<file path="src/rtl/vend_credit_ctrl_pkg.sv">
// Purpose : shared constants for the vending credit controller (state codes, tokens, bill values, prices).
// Latency : n/a (package only).
// Backpr. : n/a (package only).
package vend_credit_ctrl_pkg;

  // FSM state encoding
  localparam logic [2:0] ST_IDLE     = 3'd0;
  localparam logic [2:0] ST_COLLECT  = 3'd1;
  localparam logic [2:0] ST_VEND     = 3'd2;
  localparam logic [2:0] ST_CHANGE   = 3'd3;
  localparam logic [2:0] ST_WAIT_ACK = 3'd4;

  // change token codes on V
  localparam logic [2:0] TOK_NONE = 3'b000;
  localparam logic [2:0] TOK_TWO  = 3'b010;
  localparam logic [2:0] TOK_ONE  = 3'b001;

  // bill face values
  localparam logic [3:0] BILL1_VAL = 4'd1;
  localparam logic [3:0] BILL2_VAL = 4'd2;
  localparam logic [3:0] BILL5_VAL = 4'd5;

  // default product prices (must stay within 1..7)
  localparam int DEF_PRICE0 = 2;
  localparam int DEF_PRICE1 = 3;
  localparam int DEF_PRICE2 = 4;
  localparam int DEF_PRICE3 = 5;

  function automatic logic is_onehot4(input logic [3:0] p);
    return (p == 4'b0001) || (p == 4'b0010) || (p == 4'b0100) || (p == 4'b1000);
  endfunction

  // edges[0] = 1-unit bill, edges[1] = 2-unit bill, edges[2] = 5-unit bill
  function automatic logic [3:0] bill_sum(input logic [2:0] edges);
    logic [3:0] s;
    s = 4'd0;
    if (edges[0]) s = s + BILL1_VAL;
    if (edges[1]) s = s + BILL2_VAL;
    if (edges[2]) s = s + BILL5_VAL;
    return s;
  endfunction

endpackage

</file>
<file path="src/rtl/vend_credit_ctrl_bill_edge.sv">
// Purpose : 3-bit rising-edge detector for the bill-present levels.
// Latency : edge flagged combinationally in the cycle the level first reads high; history registered.
// Backpr. : none; a level held high yields exactly one edge.
// Ports   : clock, reset (sync, active-high), bills[2:0] levels in, edges[2:0] one-cycle pulses out.
module bill_edge (
  input  logic       clock,
  input  logic       reset,
  input  logic [2:0] bills,
  output logic [2:0] edges
);

  logic [2:0] bills_q;

  always_ff @(posedge clock) begin
    if (reset) begin
      bills_q <= 3'b000;
    end else begin
      bills_q <= bills;
    end
  end

  assign edges = bills & ~bills_q;

endmodule

</file>
<file path="src/rtl/vend_credit_ctrl.sv">
// Purpose : payment/credit controller: latch product, accumulate bills, pulse EN, pay change as V tokens.
// Latency : P valid n -> PF at n+1; bill edge at n -> credit n+1, EN n+2; V one cycle after entering CHANGE.
// Backpr. : each change token waits for chg_done from the change FSM before the next is issued.
// Ports   : clock, reset, P[3:0], B1/B2/B5, [cancel], chg_done in; EN, PF[3:0], V[2:0], credit[3:0], busy out.
// Config  : VEND_CANCEL_EN adds the cancel input (refund of accumulated credit from COLLECT).
module vend_credit_ctrl
  import vend_credit_ctrl_pkg::*;
#(
  parameter int PRICE0 = DEF_PRICE0,
  parameter int PRICE1 = DEF_PRICE1,
  parameter int PRICE2 = DEF_PRICE2,
  parameter int PRICE3 = DEF_PRICE3
) (
  input  logic       clock,
  input  logic       reset,
  input  logic [3:0] P,
  input  logic       B1,
  input  logic       B2,
  input  logic       B5,
`ifdef VEND_CANCEL_EN
  input  logic       cancel,
`endif
  input  logic       chg_done,
  output logic       EN,
  output logic [3:0] PF,
  output logic [2:0] V,
  output logic [3:0] credit,
  output logic       busy
);

  localparam logic [3:0] PRICE0_V = PRICE0[3:0];
  localparam logic [3:0] PRICE1_V = PRICE1[3:0];
  localparam logic [3:0] PRICE2_V = PRICE2[3:0];
  localparam logic [3:0] PRICE3_V = PRICE3[3:0];

  logic [2:0] state;
  logic [3:0] price;       // price of the latched product
  logic [3:0] rem;         // change still owed
  logic [2:0] bill_edges;
  logic [3:0] credit_next;
  logic [3:0] price_sel;
  logic [2:0] tok;
  logic [3:0] tok_val;
  logic       cancel_req;

`ifdef VEND_CANCEL_EN
  assign cancel_req = cancel;
`else
  assign cancel_req = 1'b0;
`endif

  bill_edge u_bill_edge (
    .clock (clock),
    .reset (reset),
    .bills ({B5, B2, B1}),
    .edges (bill_edges)
  );

  // Credit stays below the price (<= 6) before an add and an add is at most 8,
  // so the 4-bit sum cannot wrap even on the cancel path.
  assign credit_next = credit + bill_sum(bill_edges);

  always_comb begin
    price_sel = 4'd0;
    case (P)
      4'b0001: price_sel = PRICE0_V;
      4'b0010: price_sel = PRICE1_V;
      4'b0100: price_sel = PRICE2_V;
      4'b1000: price_sel = PRICE3_V;
      default: price_sel = 4'd0;
    endcase
  end

  // Token choice depends only on rem, which is stable between CHANGE and
  // WAIT_ACK, so the same value is both issued and later subtracted.
  always_comb begin
    if (rem >= 4'd2) begin
      tok     = TOK_TWO;
      tok_val = 4'd2;
    end else begin
      tok     = TOK_ONE;
      tok_val = 4'd1;
    end
  end

  assign busy = (state != ST_IDLE);

  always_ff @(posedge clock) begin
    if (reset) begin
      state  <= ST_IDLE;
      credit <= 4'd0;
      PF     <= 4'd0;
      price  <= 4'd0;
      rem    <= 4'd0;
      EN     <= 1'b0;
      V      <= TOK_NONE;
    end else begin
      // EN and V are registered off the state, so each appears one cycle
      // after its state and lasts exactly one cycle.
      EN <= (state == ST_VEND);
      V  <= (state == ST_CHANGE) ? tok : TOK_NONE;

      case (state)
        ST_IDLE: begin
          credit <= 4'd0;
          if (is_onehot4(P)) begin
            PF    <= P;
            price <= price_sel;
            state <= ST_COLLECT;
          end
        end

        ST_COLLECT: begin
          if (cancel_req) begin
            // a bill arriving in the cancel cycle is part of the refund
            rem    <= credit_next;
            credit <= 4'd0;
            PF     <= 4'd0;
            state  <= (credit_next == 4'd0) ? ST_IDLE : ST_CHANGE;
          end else begin
            credit <= credit_next;
            if (credit_next >= price) begin
              state <= ST_VEND;
            end
          end
        end

        ST_VEND: begin
          rem    <= credit - price;
          credit <= 4'd0;
          PF     <= 4'd0;
          state  <= (credit == price) ? ST_IDLE : ST_CHANGE;
        end

        ST_CHANGE: begin
          state <= ST_WAIT_ACK;
        end

        ST_WAIT_ACK: begin
          if (chg_done) begin
            rem   <= rem - tok_val;
            state <= (rem == tok_val) ? ST_IDLE : ST_CHANGE;
          end
        end

        default: begin
          state <= ST_IDLE;
        end
      endcase
    end
  end

endmodule

</file>
<file path="config.mk">
export PLATFORM = asap7
export DESIGN_NAME = vend_credit_ctrl
export DESIGN_NICKNAME = d
export VERILOG_FILES = /design/src/rtl/vend_credit_ctrl_pkg.sv /design/src/rtl/vend_credit_ctrl_bill_edge.sv /design/src/rtl/vend_credit_ctrl.sv
export SDC_FILE = /design/constraint.sdc
export NUM_CORES = 1
export LEC_CHECK = 0
export ABC_CLOCK_PERIOD_IN_PS = 510
export BUFFER_PORTS_ARGS = -buffer_cell BUFx2_ASAP7_75t_R
export CAP_MARGIN = 10
export CELL_PAD_IN_SITES_DETAIL_PLACEMENT = 0
export CELL_PAD_IN_SITES_GLOBAL_PLACEMENT = 1
export CORE_MARGIN = 1
export CORE_UTILIZATION = 40
export CORNER = TC
export CTS_BUF_LIST = BUFx8_ASAP7_75t_R
export CTS_CLUSTER_SIZE = 14
export DETAILED_ROUTE_END_ITERATION = 10
export PLACE_DENSITY = 0.8
export SETUP_SLACK_MARGIN = 40.0
export SLEW_MARGIN = 20
export SYNTH_ARGS = -nofsm -noshare
export SYNTH_HDL_FRONTEND = slang
export SYNTH_SLANG_ARGS = --single-unit
</file>
<file path="constraint.sdc">
# times in ps, capacitances in fF
create_clock -name clock -period 510 [get_ports clock]
set_clock_uncertainty 20 [all_clocks]
set_input_delay 76.5 -clock clock [delete_from_list [all_inputs] [get_ports clock]]
set_output_delay 76.5 -clock clock [all_outputs]
set_load 0.5 [all_outputs]
</file>
After elaboration in Yosys (flattened, before gate mapping)
Index checks and enable logic that the tools add are counted.
{"block": "classes", "add_sub_neg": 5, "n_lt_le_gt_ge": 2, "n_eq_ne": 13, "muxes": 17, "bitwise": 3, "reduce_logical": 14}
{"cell": "one-hot mux 4 bit (2 select lines)", "count": 3}
{"cell": "two-way mux 4 bit", "count": 4}
{"cell": "one-hot mux 3 bit (5 select lines)", "count": 1}
{"cell": "one-hot mux 3 bit (4 select lines)", "count": 1}
{"cell": "two-way mux 3 bit", "count": 3}
{"cell": "== test 4 bit", "count": 2}
{"cell": "two-way mux 2 bit", "count": 4}
{"cell": "subtractor 4 bit", "count": 2}
{"cell": "== test 3 x 2 -> 1 bit, second input constant", "count": 2}
{"cell": "!= test 2 bit, second input constant", "count": 3}
{"cell": "AND reduction 2 bit", "count": 3}
{"cell": "nonzero test 2 bit", "count": 3}
{"cell": "adder 4 x 2 -> 4 bit, second input constant", "count": 1}
{"cell": "adder 4 x 3 -> 4 bit, second input constant", "count": 1}
{"cell": "adder 4 bit", "count": 1}
{"cell": "== test 4 x 1 -> 1 bit, second input constant", "count": 1}
{"cell": "== test 4 x 2 -> 1 bit, second input constant", "count": 1}
{"cell": "== test 4 x 3 -> 1 bit, second input constant", "count": 1}
{"cell": "== test 4 bit, second input constant", "count": 1}
{"cell": "greater-or-equal comparator 4 x 2 -> 1 bit, second input constant", "count": 1}
{"cell": "greater-or-equal comparator 4 bit", "count": 1}
{"cell": "OR reduction 2 bit", "count": 2}
{"cell": "AND 3 bit", "count": 1}
{"cell": "== test 3 x 1 -> 1 bit, second input constant", "count": 1}
{"cell": "other kinds (8)", "count": 10}
{"block": "totals", "ff_bits": 26, "inputBits": 10, "out_inout_bits": 13, "elab_cells": 62}

Logic depth before layout (Yosys ltp)
Gate-level depths: netlist of the first run.
{"block": "logic_depth", "ltp_word": 11, "mapped_depth": 11, "mapped_depth_nobuf": 11}

Cells and area by module
From an unflattened synthesis of the first run, not the netlist that was laid out.
{"block": "unflattened", "cells_unflattened": 167, "hier_area_um2": 21.054}
{"module": "vend_credit_ctrl", "instances": 1, "cells_each": 157, "area_per_inst_um2": 19.406, "seq_area_each_um2": 6.124}
{"module": "bill_edge", "instances": 1, "cells_each": 10, "area_per_inst_um2": 1.648, "seq_area_each_um2": 0.875}

Least setup slack after synthesis of the first run
Ideal clock, no wire load.
{"block": "synth_path", "kind": "in2reg", "from": "input B1", "to": "register state[1]", "setup_ps": 20.1, "arrival_ps": 372.7, "t_required_ps": 469.9, "path_slack_ps": 97.2, "path_stages": 11, "path_buffers": 0, "cell_sequence": "AND2x2 -> XNOR2x2 -> AND2x2 -> FAx1 -> INVx1 -> FAx1 -> INVx1 -> OAI22x1 -> OR3x1 -> NAND2x1 -> OA211x2"}
{"block": "synth_between", "elab_chain_cells": 10}
{"element": "start, declared", "line": "vend_credit_ctrl.sv:17", "rtl": "input logic B1,"}
{"element": "AND 3 bit (*)", "line": "vend_credit_ctrl_bill_edge.sv:22", "rtl": "assign edges = bills & ~bills_q;"}
{"element": "two-way mux 1 bit (*)", "line": "vend_credit_ctrl_pkg.sv:37", "rtl": "if (edges[0]) s = s + BILL1_VAL;"}
{"element": "adder 4 x 2 -> 4 bit", "line": "vend_credit_ctrl_pkg.sv:38", "rtl": "if (edges[1]) s = s + BILL2_VAL;"}
{"element": "two-way mux 4 bit (*)", "line": "vend_credit_ctrl_pkg.sv:38"}
{"element": "adder 4 x 3 -> 4 bit", "line": "vend_credit_ctrl_pkg.sv:39", "rtl": "if (edges[2]) s = s + BILL5_VAL;"}
{"element": "two-way mux 4 bit (*)", "line": "vend_credit_ctrl_pkg.sv:39"}
{"element": "adder 4 bit (*)", "line": "vend_credit_ctrl.sv:61", "rtl": "assign credit_next = credit + bill_sum(bill_edges);"}
{"element": "greater-or-equal comparator 4 bit (*)", "line": "vend_credit_ctrl.sv:122", "rtl": "if (credit_next >= price) begin"}
{"element": "!= test 2 bit (no line) (*)"}
{"element": "AND reduction 3 bit (no line) (*)"}
{"element": "end signal, assigned", "line": "vend_credit_ctrl.sv:119", "rtl": "state <= (credit_next == 4'd0) ? ST_IDLE : ST_CHANGE;"}
{"element": "end signal, assigned", "line": "vend_credit_ctrl.sv:132", "rtl": "state <= (credit == price) ? ST_IDLE : ST_CHANGE;"}
{"element": "end signal, assigned", "line": "vend_credit_ctrl.sv:142", "rtl": "state <= (rem == tok_val) ? ST_IDLE : ST_CHANGE;"}
{"element": "end, declared", "line": "vend_credit_ctrl.sv:36", "rtl": "logic [2:0] state;"}
Mark *: on every way between the ends. The rest lies on a longest branch, timed or not.
A chain may end at the register's enable or synchronous reset.

Worst setup path in the final report of the first run
{"block": "layout_path", "from": "register u_bill_edge.bills_q[2]", "to": "register state[0]"}
{"block": "layout_between", "elab_chain_cells": 7}
{"element": "start, declared", "line": "vend_credit_ctrl_bill_edge.sv:12", "rtl": "logic [2:0] bills_q;"}
{"element": "start signal, assigned", "line": "vend_credit_ctrl_bill_edge.sv:18", "rtl": "bills_q <= bills;"}
{"element": "NOT 3 bit", "line": "vend_credit_ctrl_bill_edge.sv:22"}
{"element": "AND 3 bit", "line": "vend_credit_ctrl_bill_edge.sv:22"}
{"element": "two-way mux 4 bit", "line": "vend_credit_ctrl_pkg.sv:39"}
{"element": "adder 4 bit", "line": "vend_credit_ctrl.sv:61"}
{"element": "greater-or-equal comparator 4 bit", "line": "vend_credit_ctrl.sv:122"}
{"element": "!= test 2 bit (no line)"}
{"element": "AND reduction 3 bit (no line)"}
No other way between the ends.

==> impl_results.md, run 1 <==
* Share of layout cells above drive strength 1 at a little under two fifths
* # setup viols final at 0
* Area of the multi-input gates at approximately 14 sq um
* Tot GR Track Use at around 5.3%
* Top FF cell, synth: DFFHQNx1
* Longest Clk Path Bufs at 2
* TritonRoute pass-1 iters at 3
* Area after DPL at between 20 and 25 sq um
* Post-Syn Area at roughly 22 sq um
* First-pass GRT wire length at 612 um
* CTS buffer count at 3
* M3 wire len at about 180 um
* Critical path launch point type: register
* Fin crit share at between 80% and 90%
* Sequential area share after synthesis at a little under a third
* DRC violation count after routing at 0
* # IOs at 23
* Slew HR at 67.6%
* H-tree depth at 1
* Fillcell total at approximately 280
* M4 wire length at approximately 25 um
* Seq. cell area at 7.00 sq um
* Net Count, Synth at 189
* Hold_buf cts at 0
* Port Buffers at 21
* Post-CTS sizing at 0
* Initial Util at just over 40%
* Max cap viols at 0
* Clk sink count at 24
* Worst-path maximum fanout at 3
* Leak at roughly 22 nW
* Synth Instances at approximately 180
* Asr flop ratio synth at 0%
* Reg2reg path depth at 11
* Pwr Density at between 6000 and 7000 nW/um^2
* Ant diodes at 0
* Top-count cell post-synth: DFFHQNx1
* Grt ovf at 0
* Final Hold Viols at 0
* Top cells by area, synth: DFFHQNx1, AND2x2, NOR2x1, NAND2x1, OA21x2
* Nets at 210
* Critical path type: register to register
* Die area at roughly 90 sq um
* Status: finished clean
* Hold_ws at around 31 ps
* Synth top area share at 31.4%
* Setup TNS at 0 ps
* Yosys warns at 1
* Setup bufs post-CTS at 0
* Fmax at between 2000 and 2500 MHz
* Vias at around 1500
* GP Congestion at around 0.49
* Distinct cell type count after synthesis at 37
* Finished Cell Area at around 26 sq um
* Antenna violation net count after detailed routing at 0
* Syn avg cell area at 0.127 sq um
* RSZ-0062 raised after global routing: no
* Area Growth Syn to Fin at 14.8%
* Die Height at roughly 9.5 um
* Hold Path Stages at 2
* Root buffer cell: BUFx8
* Min Clock Period, post-route at 413 ps
* Critical Path AT at ~440 ps
* Drt first-iter violations at 23
* Least-Margin Pin Slew at 104 ps
* DRT M2 WL at about 150 um
* Clock transition at path regs at 17 ps
* CTS tree: built
* Max IR drop VDD at approximately 1600 uV
* Vias in the first global route at 1411
* Core box area at ~54 sq um
* Largest net degree at the start of global routing at 15
* Die width at ~9.5 um
* Max-slew violations at 0
* Most frequent cells after synthesis: DFFHQNx1, INVx1, AND2x2, NOR2x1, NAND2x1
* WL/cell at ~1.5 um
* Hold Crit Class: primary input to register
* Vias/cell at between 6 and 7
* Yosys reg bits at 24
* Critical Path RT at between 500 and 600 ps
* Nature of the critical path endpoint: register
* DP HPWL at ~300 um
* Synth area leader: DFFHQNx1
* FP Rows at 27
* DRT Wirelength at 372 um
* Later-pin clock latency in the skew report at between 40 and 50 ps
-- path summary, 6_finish.rpt --
check	startpoint	to	slack [ps]
worst min register to register	PF[0]	PF[0]	50
worst max register to register	u_bill_edge.bills_q[2]	state[0]	97
worst max-delay path	u_bill_edge.bills_q[2]	state[0]	97
worst min-delay path	B2	u_bill_edge.bills_q[1]	31
-- where the power goes --
part | internal (W) | total [W] | switching (W)
logic | 0.0000241 | 0.0000468 | 0.0000227
registers | 0.0000610 | 0.0000663 | 0.00000522
clock network | 0.0000266 | 0.0000445 | 0.0000178
-- layout make-up --
| type | instances | area share (%) |
|---|---|---|
| multi-input cells | 121 | 53.4 |
| flip-flops and latches | 24 | 27.3 |
| well taps | 54 | 6.15 |
| repair buffers | 21 | 5.98 |
| inverters | 24 | 4.21 |
| clock buffers | 4 | 2.73 |
| tie cells | 1 | 0.171 |
-- layer usage --
metal / global-route usage, % / vias to the layer above / share of wire (%)
M3: 10.9 / 69 / 49
M4: 1.25 / 14 / 6.7
M2: 11.6 / 828 / 41
M5: 1.93 / 0 / 3.2
M1: - / 608 / -
M6: 0 / 0 / 0
M7: 0 / - / 0
-- worst max-delay path: stages, from the launching register on --
cell	delay, ps
DFFHQNx1	56
NAND2x1	28
XNOR2x2	42
AND2x2	23
FAx1	20
INVx1	20
FAx1	62
INVx1	31
OAI22x1	16
OR3x1	39
AO221x1	32
AND2x2	20
-- stage by stage --
stage	utilization (%)	power [W]	cells	worst slack (ps)
after floorplan	-	0.000108	175	97.2
after global routing	47.5	0.000162	249	81.2
after global placement	46.2	0.000115	245	64.6
after CTS	47.5	0.000159	249	97.1
after detailed placement	46.2	0.000115	245	61.2
final	47.5	0.000158	249	97.1
-- sequential cells by signal, summed over array words and instances (netlist names) --
| register | flops |
|---|---|
| rem | 4 |
| u_bill_edge.bills_q | 3 |
| PF | 4 |
| credit | 4 |
| price | 3 |
| state | 3 |
| V | 2 |
| EN | 1 |
-- kinds of logic (layout without fill, tap and decap cells) --
| logic type | count (synthesis) | after routing | share of synthesized area (%) |
|---|---|---|---|
| buffers and inverters | 29 | 49 | 7.06 |
| other | 1 | 1 | 0.196 |
| and+or+nand+nor | 69 | 69 | 30.0 |
| xor gates and xnor gates | 13 | 13 | 9.41 |
| DFF | 24 | 24 | 31.4 |
| adders and majority gates | 4 | 4 | 3.66 |
| AOI/OAI and AO/OA | 35 | 35 | 18.3 |
-- cells in the final DEF (no fill, tap or decap), types with 4 or more instances in the layout --
| cell | instances |
|---|---|
| AND2x2 | 15 |
| AND3x1 | 5 |
| AO21x1 | 5 |
| AOI21x1 | 4 |
| BUFx2 | 21 |
| BUFx8 | 4 |
| DFFHQNx1 | 24 |
| FAx1 | 4 |
| INVx1 | 22 |
| NAND2x1 | 13 |
| NOR2x1 | 14 |
| OA21x2 | 11 |
| OAI22x1 | 4 |
| OR3x1 | 4 |
| XNOR2x2 | 7 |
| XOR2x2 | 5 |
(Power assumes the default switching activity.)
==> run 2: changes to the inputs <==
--- a/config.mk
+++ b/config.mk
@@ -5,7 +5,7 @@
 export SDC_FILE = /design/constraint.sdc
 export NUM_CORES = 1
 export LEC_CHECK = 0
-export ABC_CLOCK_PERIOD_IN_PS = 510
+export ABC_CLOCK_PERIOD_IN_PS = 396
 export BUFFER_PORTS_ARGS = -buffer_cell BUFx2_ASAP7_75t_R
 export CAP_MARGIN = 10
 export CELL_PAD_IN_SITES_DETAIL_PLACEMENT = 0
==> constraint.sdc (replaced) <==
# times in ps, capacitances in fF
create_clock -name clock -period 396 [get_ports clock]
set_clock_uncertainty 20 [all_clocks]
set_input_delay 59.4 -clock clock [delete_from_list [all_inputs] [get_ports clock]]
set_output_delay 59.4 -clock clock [all_outputs]
set_load 0.5 [all_outputs]
==> run 2 against run 1 <==
Compared with the run above: first-iteration DRC count is 48% lower; final cell count increased by 4.0%; non-clock buffer count increased by 11; count of clock-buffer cells in the layout down 1; largest cell class unchanged; highest routed layer unchanged.
==> impl_results.md, run 2 (same netlist as run 1, synthesis figures left out) <==
* Status: finished clean
* GR Layer Usage M2 at 12.5% (+0.85 points)
* Vias at 1537 (+1.2%)
* Die area at 89.6 sq um (unchanged)
* Worst-path maximum fanout at 3 (unchanged)
* Psw at 0.0000585 W (+28%)
* Most common cell after layout, fill and taps aside: DFFHQNx1
* GP Congestion at 0.513 (+4.5%)
* # setup viols final at 0 (unchanged)
* Setup TNS at 0 ps (unchanged)
* CTS buffer count at 3 (unchanged)
* Reg2Reg Setup Slack at 7 ps (-90 ps)
* Largest regs: PF (4), credit (4), rem (4)
* Largest net degree at the start of global routing at 15 (unchanged)
* Clk sink count at 24 (unchanged)
* Hold Crit Class: primary input to register
* GR Layer Usage M3 at 11.2% (+0.21 points)
* DRT Wirelength at 382 um (+2.7%)
* Ant diodes at 0 (unchanged)
* Fmax at 2570 MHz (+6.2%)
* Nets at 221 (+5.2%)
* Reg2reg path depth at 11 (unchanged)
* M4 Usage GRT at 1.85% (+0.60 points)
* Vias in the first global route at 1503 (+6.5%)
* WL/cell at 1.47 um (-1.3%)
* Slew HR at 68.1% (+0.50 points)
* Later-pin clock latency in the skew report at 46 ps (about the same)
* Drt first-iter violations at 12 (-48%)
* Seq pwr share at 43.0% (+0.9 points)
* RR Startpoint: u_bill_edge.bills_q[2]
* Least-Margin Pin Slew at 102 ps (-1.59 ps)
* Hold Path Stages at 2 (unchanged)
* Most frequent cells in the layout: DFFHQNx1, INVx1, BUFx2
* Pwr Density at 7460 nW/um^2 (+21%)
* Final Hold Viols at 0 (unchanged)
* DRT M2 WL at 164 um (+7.9%)
* Worst setup margin at 7.17 ps (-89.9 ps)
* Min Clock Period, post-route at 389 ps (-24.1 ps)
* Max-slew violations at 0 (unchanged)
* Longest Clk Path Bufs at 2 (unchanged)
* Core box area at 53.9 sq um (unchanged)
* Top Usage Layer GRT: M2
* CTS tree: built
* Nature of the critical path endpoint: register
* FP Rows at 27 (unchanged)
* Post-CTS sizing at 0 (unchanged)
* Critical path launch point type: register
* Worst slack, placed at -13.5 ps (-74.7 ps)
* Max IR drop VDD at 2150 uV (+37%)
* Area after DPL at 25.9 sq um (+3.9%)
* Sw Share at 29.5% (+0.47 points)
* # IOs at 23 (unchanged)
* Antenna violation net count after detailed routing at 0 (unchanged)
* Die width at 9.47 um (unchanged)
* Port Buffers at 21 (unchanged)
* DP HPWL at 307 um (+4.3%)
* M3 wire len at 184 um (+1.7%)
* Root buffer cell: BUFx8
* Tot GR Track Use at 5.64% (+0.32 points)
* Initial Util at 41.4% (unchanged)
* DRC violation count after routing at 0 (unchanged)
* Worst Hold End: u_bill_edge.bills_q[1]
* Total power at 0.000198 W (+26%)
* Critical path type: register to register
* Critical Path RT at 418 ps (-115 ps)
* Finished Cell Area at 26.6 sq um (+3.8%)
* Area Growth Syn to Fin at 19.2%
* Clock share of power at 23.9% (-4.3 points)
* Combinational cell fraction of total power at 33.2% (+3.5 points)
* Reg2reg end: state[0]
* Grt ovf at 0 (unchanged)
* Internal Power at 0.000140 W (+25%)
* RSZ-0062 raised after global routing: yes
* Fin crit share at 98.2% (+17 points)
* HP Start: B2
* Share of layout cells above drive strength 1 at 41.5% (+3.5 points)
* Leak at 23.9 nW (+6.4%)
* Max cap viols at 0 (unchanged)
* Vias/cell at 5.93 (-2.7%)
* Critical Path AT at 411 ps (-25 ps)
* Die Height at 9.47 um (unchanged)
* First-pass GRT wire length at 642 um (+4.9%)
* Final core utilization at 49.3% (+1.8 points)
* Clock transition at path regs at 17 ps (about the same)
* H-tree depth at 1 (unchanged)
* M4 wire length at 22 um (-12%)
* TritonRoute pass-1 iters at 2 (-1)
[run 2: final cells by class]
cell class / count / area, sq um
clock buffer: 3 / 0.525
fill: 308 / 27.4
inverter: 24 / 1.08
multi-input combinational: 121 / 13.9
sequential: 24 / 7.00
tap: 54 / 1.57
tie: 1 / 0.0437
timing repair buffer: 32 / 2.49
[run 2: metrics by stage]
step / instances / hold slack (ps)
after floorplan: 175 / 46.5
after global placement: 254 / 50.2
after detailed placement: 254 / 49.9
after CTS: 258 / 15.0
after global routing: 259 / 16.0
final: 259 / 14.5
[run 2: critical path, cell delays in order (launching register included)]
cell      delay, ps
DFFHQNx1         62
NAND2x2          18
XNOR2x2          38
AND2x4           21
FAx1             21
INVx1            18
FAx1             56
INVx1            25
OAI22x1          15
OR3x1            38
AO221x1          33
AND2x2           20
[run 2: how the worst max path moves through the flow]
| stage | start | to | slack (ps) | cells after the start |
|---|---|---|---|---|
| final | u_bill_edge.bills_q[2] | state[0] | 7 | 11 |
| after global routing | u_bill_edge.bills_q[2] | state[0] | -8 | 11 |
| after CTS | u_bill_edge.bills_q[2] | state[0] | 9 | 11 |
| after detailed placement | B5 | state[1] | -13 | 12 |
| after global placement | B1 | state[1] | -7 | 12 |
| after floorplan | u_bill_edge.bills_q[2] | state[1] | 6 | 11 |
[run 2: power by group through the flow]
stage | Sequential (W) | Combinational, W | Clock (W)
2_1_floorplan | 0.0000852 | 0.0000548 | 0
3_3_place_gp | 0.0000877 | 0.0000648 | 0
3_5_place_dp | 0.0000877 | 0.0000649 | 0
4_1_cts | 0.0000853 | 0.0000656 | 0.0000485
5_1_grt | 0.0000855 | 0.0000688 | 0.0000500
6_report | 0.0000852 | 0.0000658 | 0.0000473
[run 2: timing repair]
action | in CTS | in global routing
setup buffers | 1 | 1
hold buffers | 0 | 0
endpoints found under the setup margin | 3 | 4
[run 2: layer usage]
layer / part of all wire [%] / up-vias
M3: 48 / 65
M2: 43 / 826
M4: 5.8 / 16
M1: - / 630
M6: 0 / 0
M5: 2.9 / 0
M7: 0 / -
==> run 3: changes to the inputs <==
--- a/config.mk
+++ b/config.mk
@@ -6,14 +6,13 @@
 export NUM_CORES = 1
 export LEC_CHECK = 0
 export ABC_CLOCK_PERIOD_IN_PS = 396
-export BUFFER_PORTS_ARGS = -buffer_cell BUFx2_ASAP7_75t_R
+export BUFFER_PORTS_ARGS = -buffer_cell BUFx3_ASAP7_75t_R
 export CAP_MARGIN = 10
 export CELL_PAD_IN_SITES_DETAIL_PLACEMENT = 0
 export CELL_PAD_IN_SITES_GLOBAL_PLACEMENT = 1
 export CORE_MARGIN = 1
 export CORE_UTILIZATION = 40
 export CORNER = TC
-export CTS_BUF_LIST = BUFx8_ASAP7_75t_R
 export CTS_CLUSTER_SIZE = 14
 export DETAILED_ROUTE_END_ITERATION = 10
 export PLACE_DENSITY = 0.8
==> run 3 against run 2 <==
Compared with the run above: the flow now finishes with violations (negative setup slack); critical path depth stayed put; via count is 2.0% higher; non-clock buffer count is 2 lower; count of clock-buffer cells in the layout stayed put; flip-flop and latch count stayed put; worst hold slack worse by 14 ps; setup slack worse by 10 ps; first-iteration DRC count is 25% higher; die area stayed put; global-route usage is 0.37 points higher; register-to-register slack worse by 10 ps.
==> impl_results.md, run 3 (same netlist as run 1, synthesis figures left out) <==
* Status: finished with violations
* Violated checks: negative setup slack
* WL/cell at 1.56 um (+6.1%)
* Hold_buf cts at 0 (unchanged)
* Most common cell after layout, fill and taps aside: BUFx3
* Worst-path maximum fanout at 3 (unchanged)
* Max IR drop VDD at 1500 uV (-30%)
* Initial Util at 41.4% (unchanged)
* Critical Path RT at 414 ps (-4 ps)
* Min Clock Period, post-route at 399 ps (+10.5 ps)
* Fmax at 2500 MHz (-2.6%)
* DP HPWL at 327 um (+6.5%)
* Max cap viols at 0 (unchanged)
* Nature of the critical path endpoint: register
* Clock transition at path regs at 42 ps (+25 ps)
* Longest Clk Path Bufs at 2 (unchanged)
* Most frequent cells in the layout: BUFx3, DFFHQNx1, INVx1
* Share of layout cells above drive strength 1 at 40.9% (-0.58 points)
* Clk sink count at 24 (unchanged)
* Leak at 24.1 nW (+0.91%)
* First-pass GRT wire length at 685 um (+6.7%)
* Hold Crit Class: primary input to register
* CTS buffer count at 3 (unchanged)
* Drt first-iter violations at 15 (+3)
* CTS tree: built
* Core box area at 53.9 sq um (unchanged)
* Final core utilization at 49.0% (-0.32 points)
* Critical Path AT at 417 ps (+6 ps)
* CP Launch Point: u_bill_edge.bills_q[2]
* Worst setup margin at -3.33 ps (-10.5 ps)
* RR Startpoint: u_bill_edge.bills_q[2]
* Root buffer cell: BUFx2
* Least-Margin Pin Slew at 101 ps (-0.936 ps)
* M4 wire length at 31 um (+41%)
* Die Height at 9.47 um (unchanged)
* Critical path launch point type: register
* # IOs at 23 (unchanged)
* DRC violation count after routing at 0 (unchanged)
* HP Start: B2
* Pwr Density at 6850 nW/um^2 (-8.1%)
* Fillcell total at 273 (-11%)
* Tot GR Track Use at 6.01% (+0.37 points)
* Critical path type: register to register
* H-tree depth at 1 (unchanged)
* Nets at 219 (-0.90%)
* Final Hold Viols at 0 (unchanged)
* Max-slew violations at 0 (unchanged)
* TritonRoute pass-1 iters at 2 (unchanged)
* Area Growth Syn to Fin at 18.4%
* Setup TNS at -4.75 ps (-4.75 ps)
* Post-CTS sizing at 0 (unchanged)
* FP Rows at 27 (unchanged)
* Largest regs: PF (4), credit (4), rem (4)
* Vias at 1568 (+2.0%)
* Vias/cell at 6.10 (+2.8%)
* Antenna violation net count after detailed routing at 0 (unchanged)
* RSZ-0062 raised after global routing: yes
* Top Metal Used: M5
* Die area at 89.6 sq um (unchanged)
* DRT Wirelength at 402 um (+5.2%)
* Ant diodes at 0 (unchanged)
* GP Congestion at 0.511 (-0.29%)
* Die width at 9.47 um (unchanged)
* Vias in the first global route at 1553 (+3.3%)
* Slew HR at 68.4% (+0.29 points)
* Area after DPL at 26.0 sq um (+0.51%)
* DRT M2 WL at 150 um (-8.5%)
* Total power at 0.000181 W (-8.7%)
* Finished Cell Area at 26.4 sq um (-0.66%)
* Grt ovf at 0 (unchanged)
* # setup viols final at 2 (+2)
* Fin crit share at 101% (+2.7 points)
* Later-pin clock latency in the skew report at 50 ps (+4 ps)
* Largest net degree at the start of global routing at 15 (unchanged)
* Port Buffers at 21 (unchanged)
* M3 wire len at 205 um (+11%)
-- run 3: cell type report --
| cell class | count | area, sq um | area share [%] |
|---|---|---|---|
| Clock buffer | 3 | 0.219 | 0.828 |
| Inverter | 24 | 1.08 | 4.09 |
| Multi-Input combinational cell | 121 | 13.9 | 52.5 |
| Sequential cell | 24 | 7.00 | 26.5 |
| Tap cell | 54 | 1.57 | 5.96 |
| Tie cell | 1 | 0.0437 | 0.166 |
| Timing Repair Buffer | 30 | 2.62 | 9.94 |
-- run 3: path summary, 6_finish.rpt --
check	end	slack, ps	cells after the start
min reg2reg	PF[0]	48	2
min	u_bill_edge.bills_q[1]	1	2
max	state[1]	-3	11
max reg2reg	state[1]	-3	11
-- run 3: routing by layer --
metal	track usage, %	vias to the layer above
M6	0	0
M1	-	625
M5	2.32	0
M3	12.7	83
M7	0	-
M2	12.3	844
M4	1.67	16
-- run 3: worst max-delay path, cell delays in order (launching register included) --
cell	delay, ps
DFFHQNx1	69
NAND2x2	18
XNOR2x2	39
AND2x4	21
FAx1	22
INVx1	18
FAx1	58
INVx1	25
OAI22x1	16
OR3x1	38
NAND2x1	16
OA211x2	27
-- run 3: repair_timing --
item                                    in CTS  in global routing
setup buffers                                2                  0
endpoints found under the hold margin        0                  0
pin swaps                                    0                  1
endpoints found under the setup margin       4                  5
cloned                                       0                  0
-- run 3: power by group --
part / leakage [nW] / internal, W / total [W] / switching (W)
logic: 18.6 / 0.0000361 / 0.0000672 / 0.0000310
registers: 5.32 / 0.0000778 / 0.0000843 / 0.00000647
clock network: 0.205 / 0.00000797 / 0.0000295 / 0.0000215
-- run 3: stage by stage --
stage                     setup WS, ps  cells  hold slack, ps
final                            -3.33    257            1.02
after global routing             -16.4    257           0.728
after CTS                        -1.36    257           0.724
after detailed placement         -18.1    252            50.0
after global placement           -9.01    252            50.0
after floorplan                   5.91    175            46.5
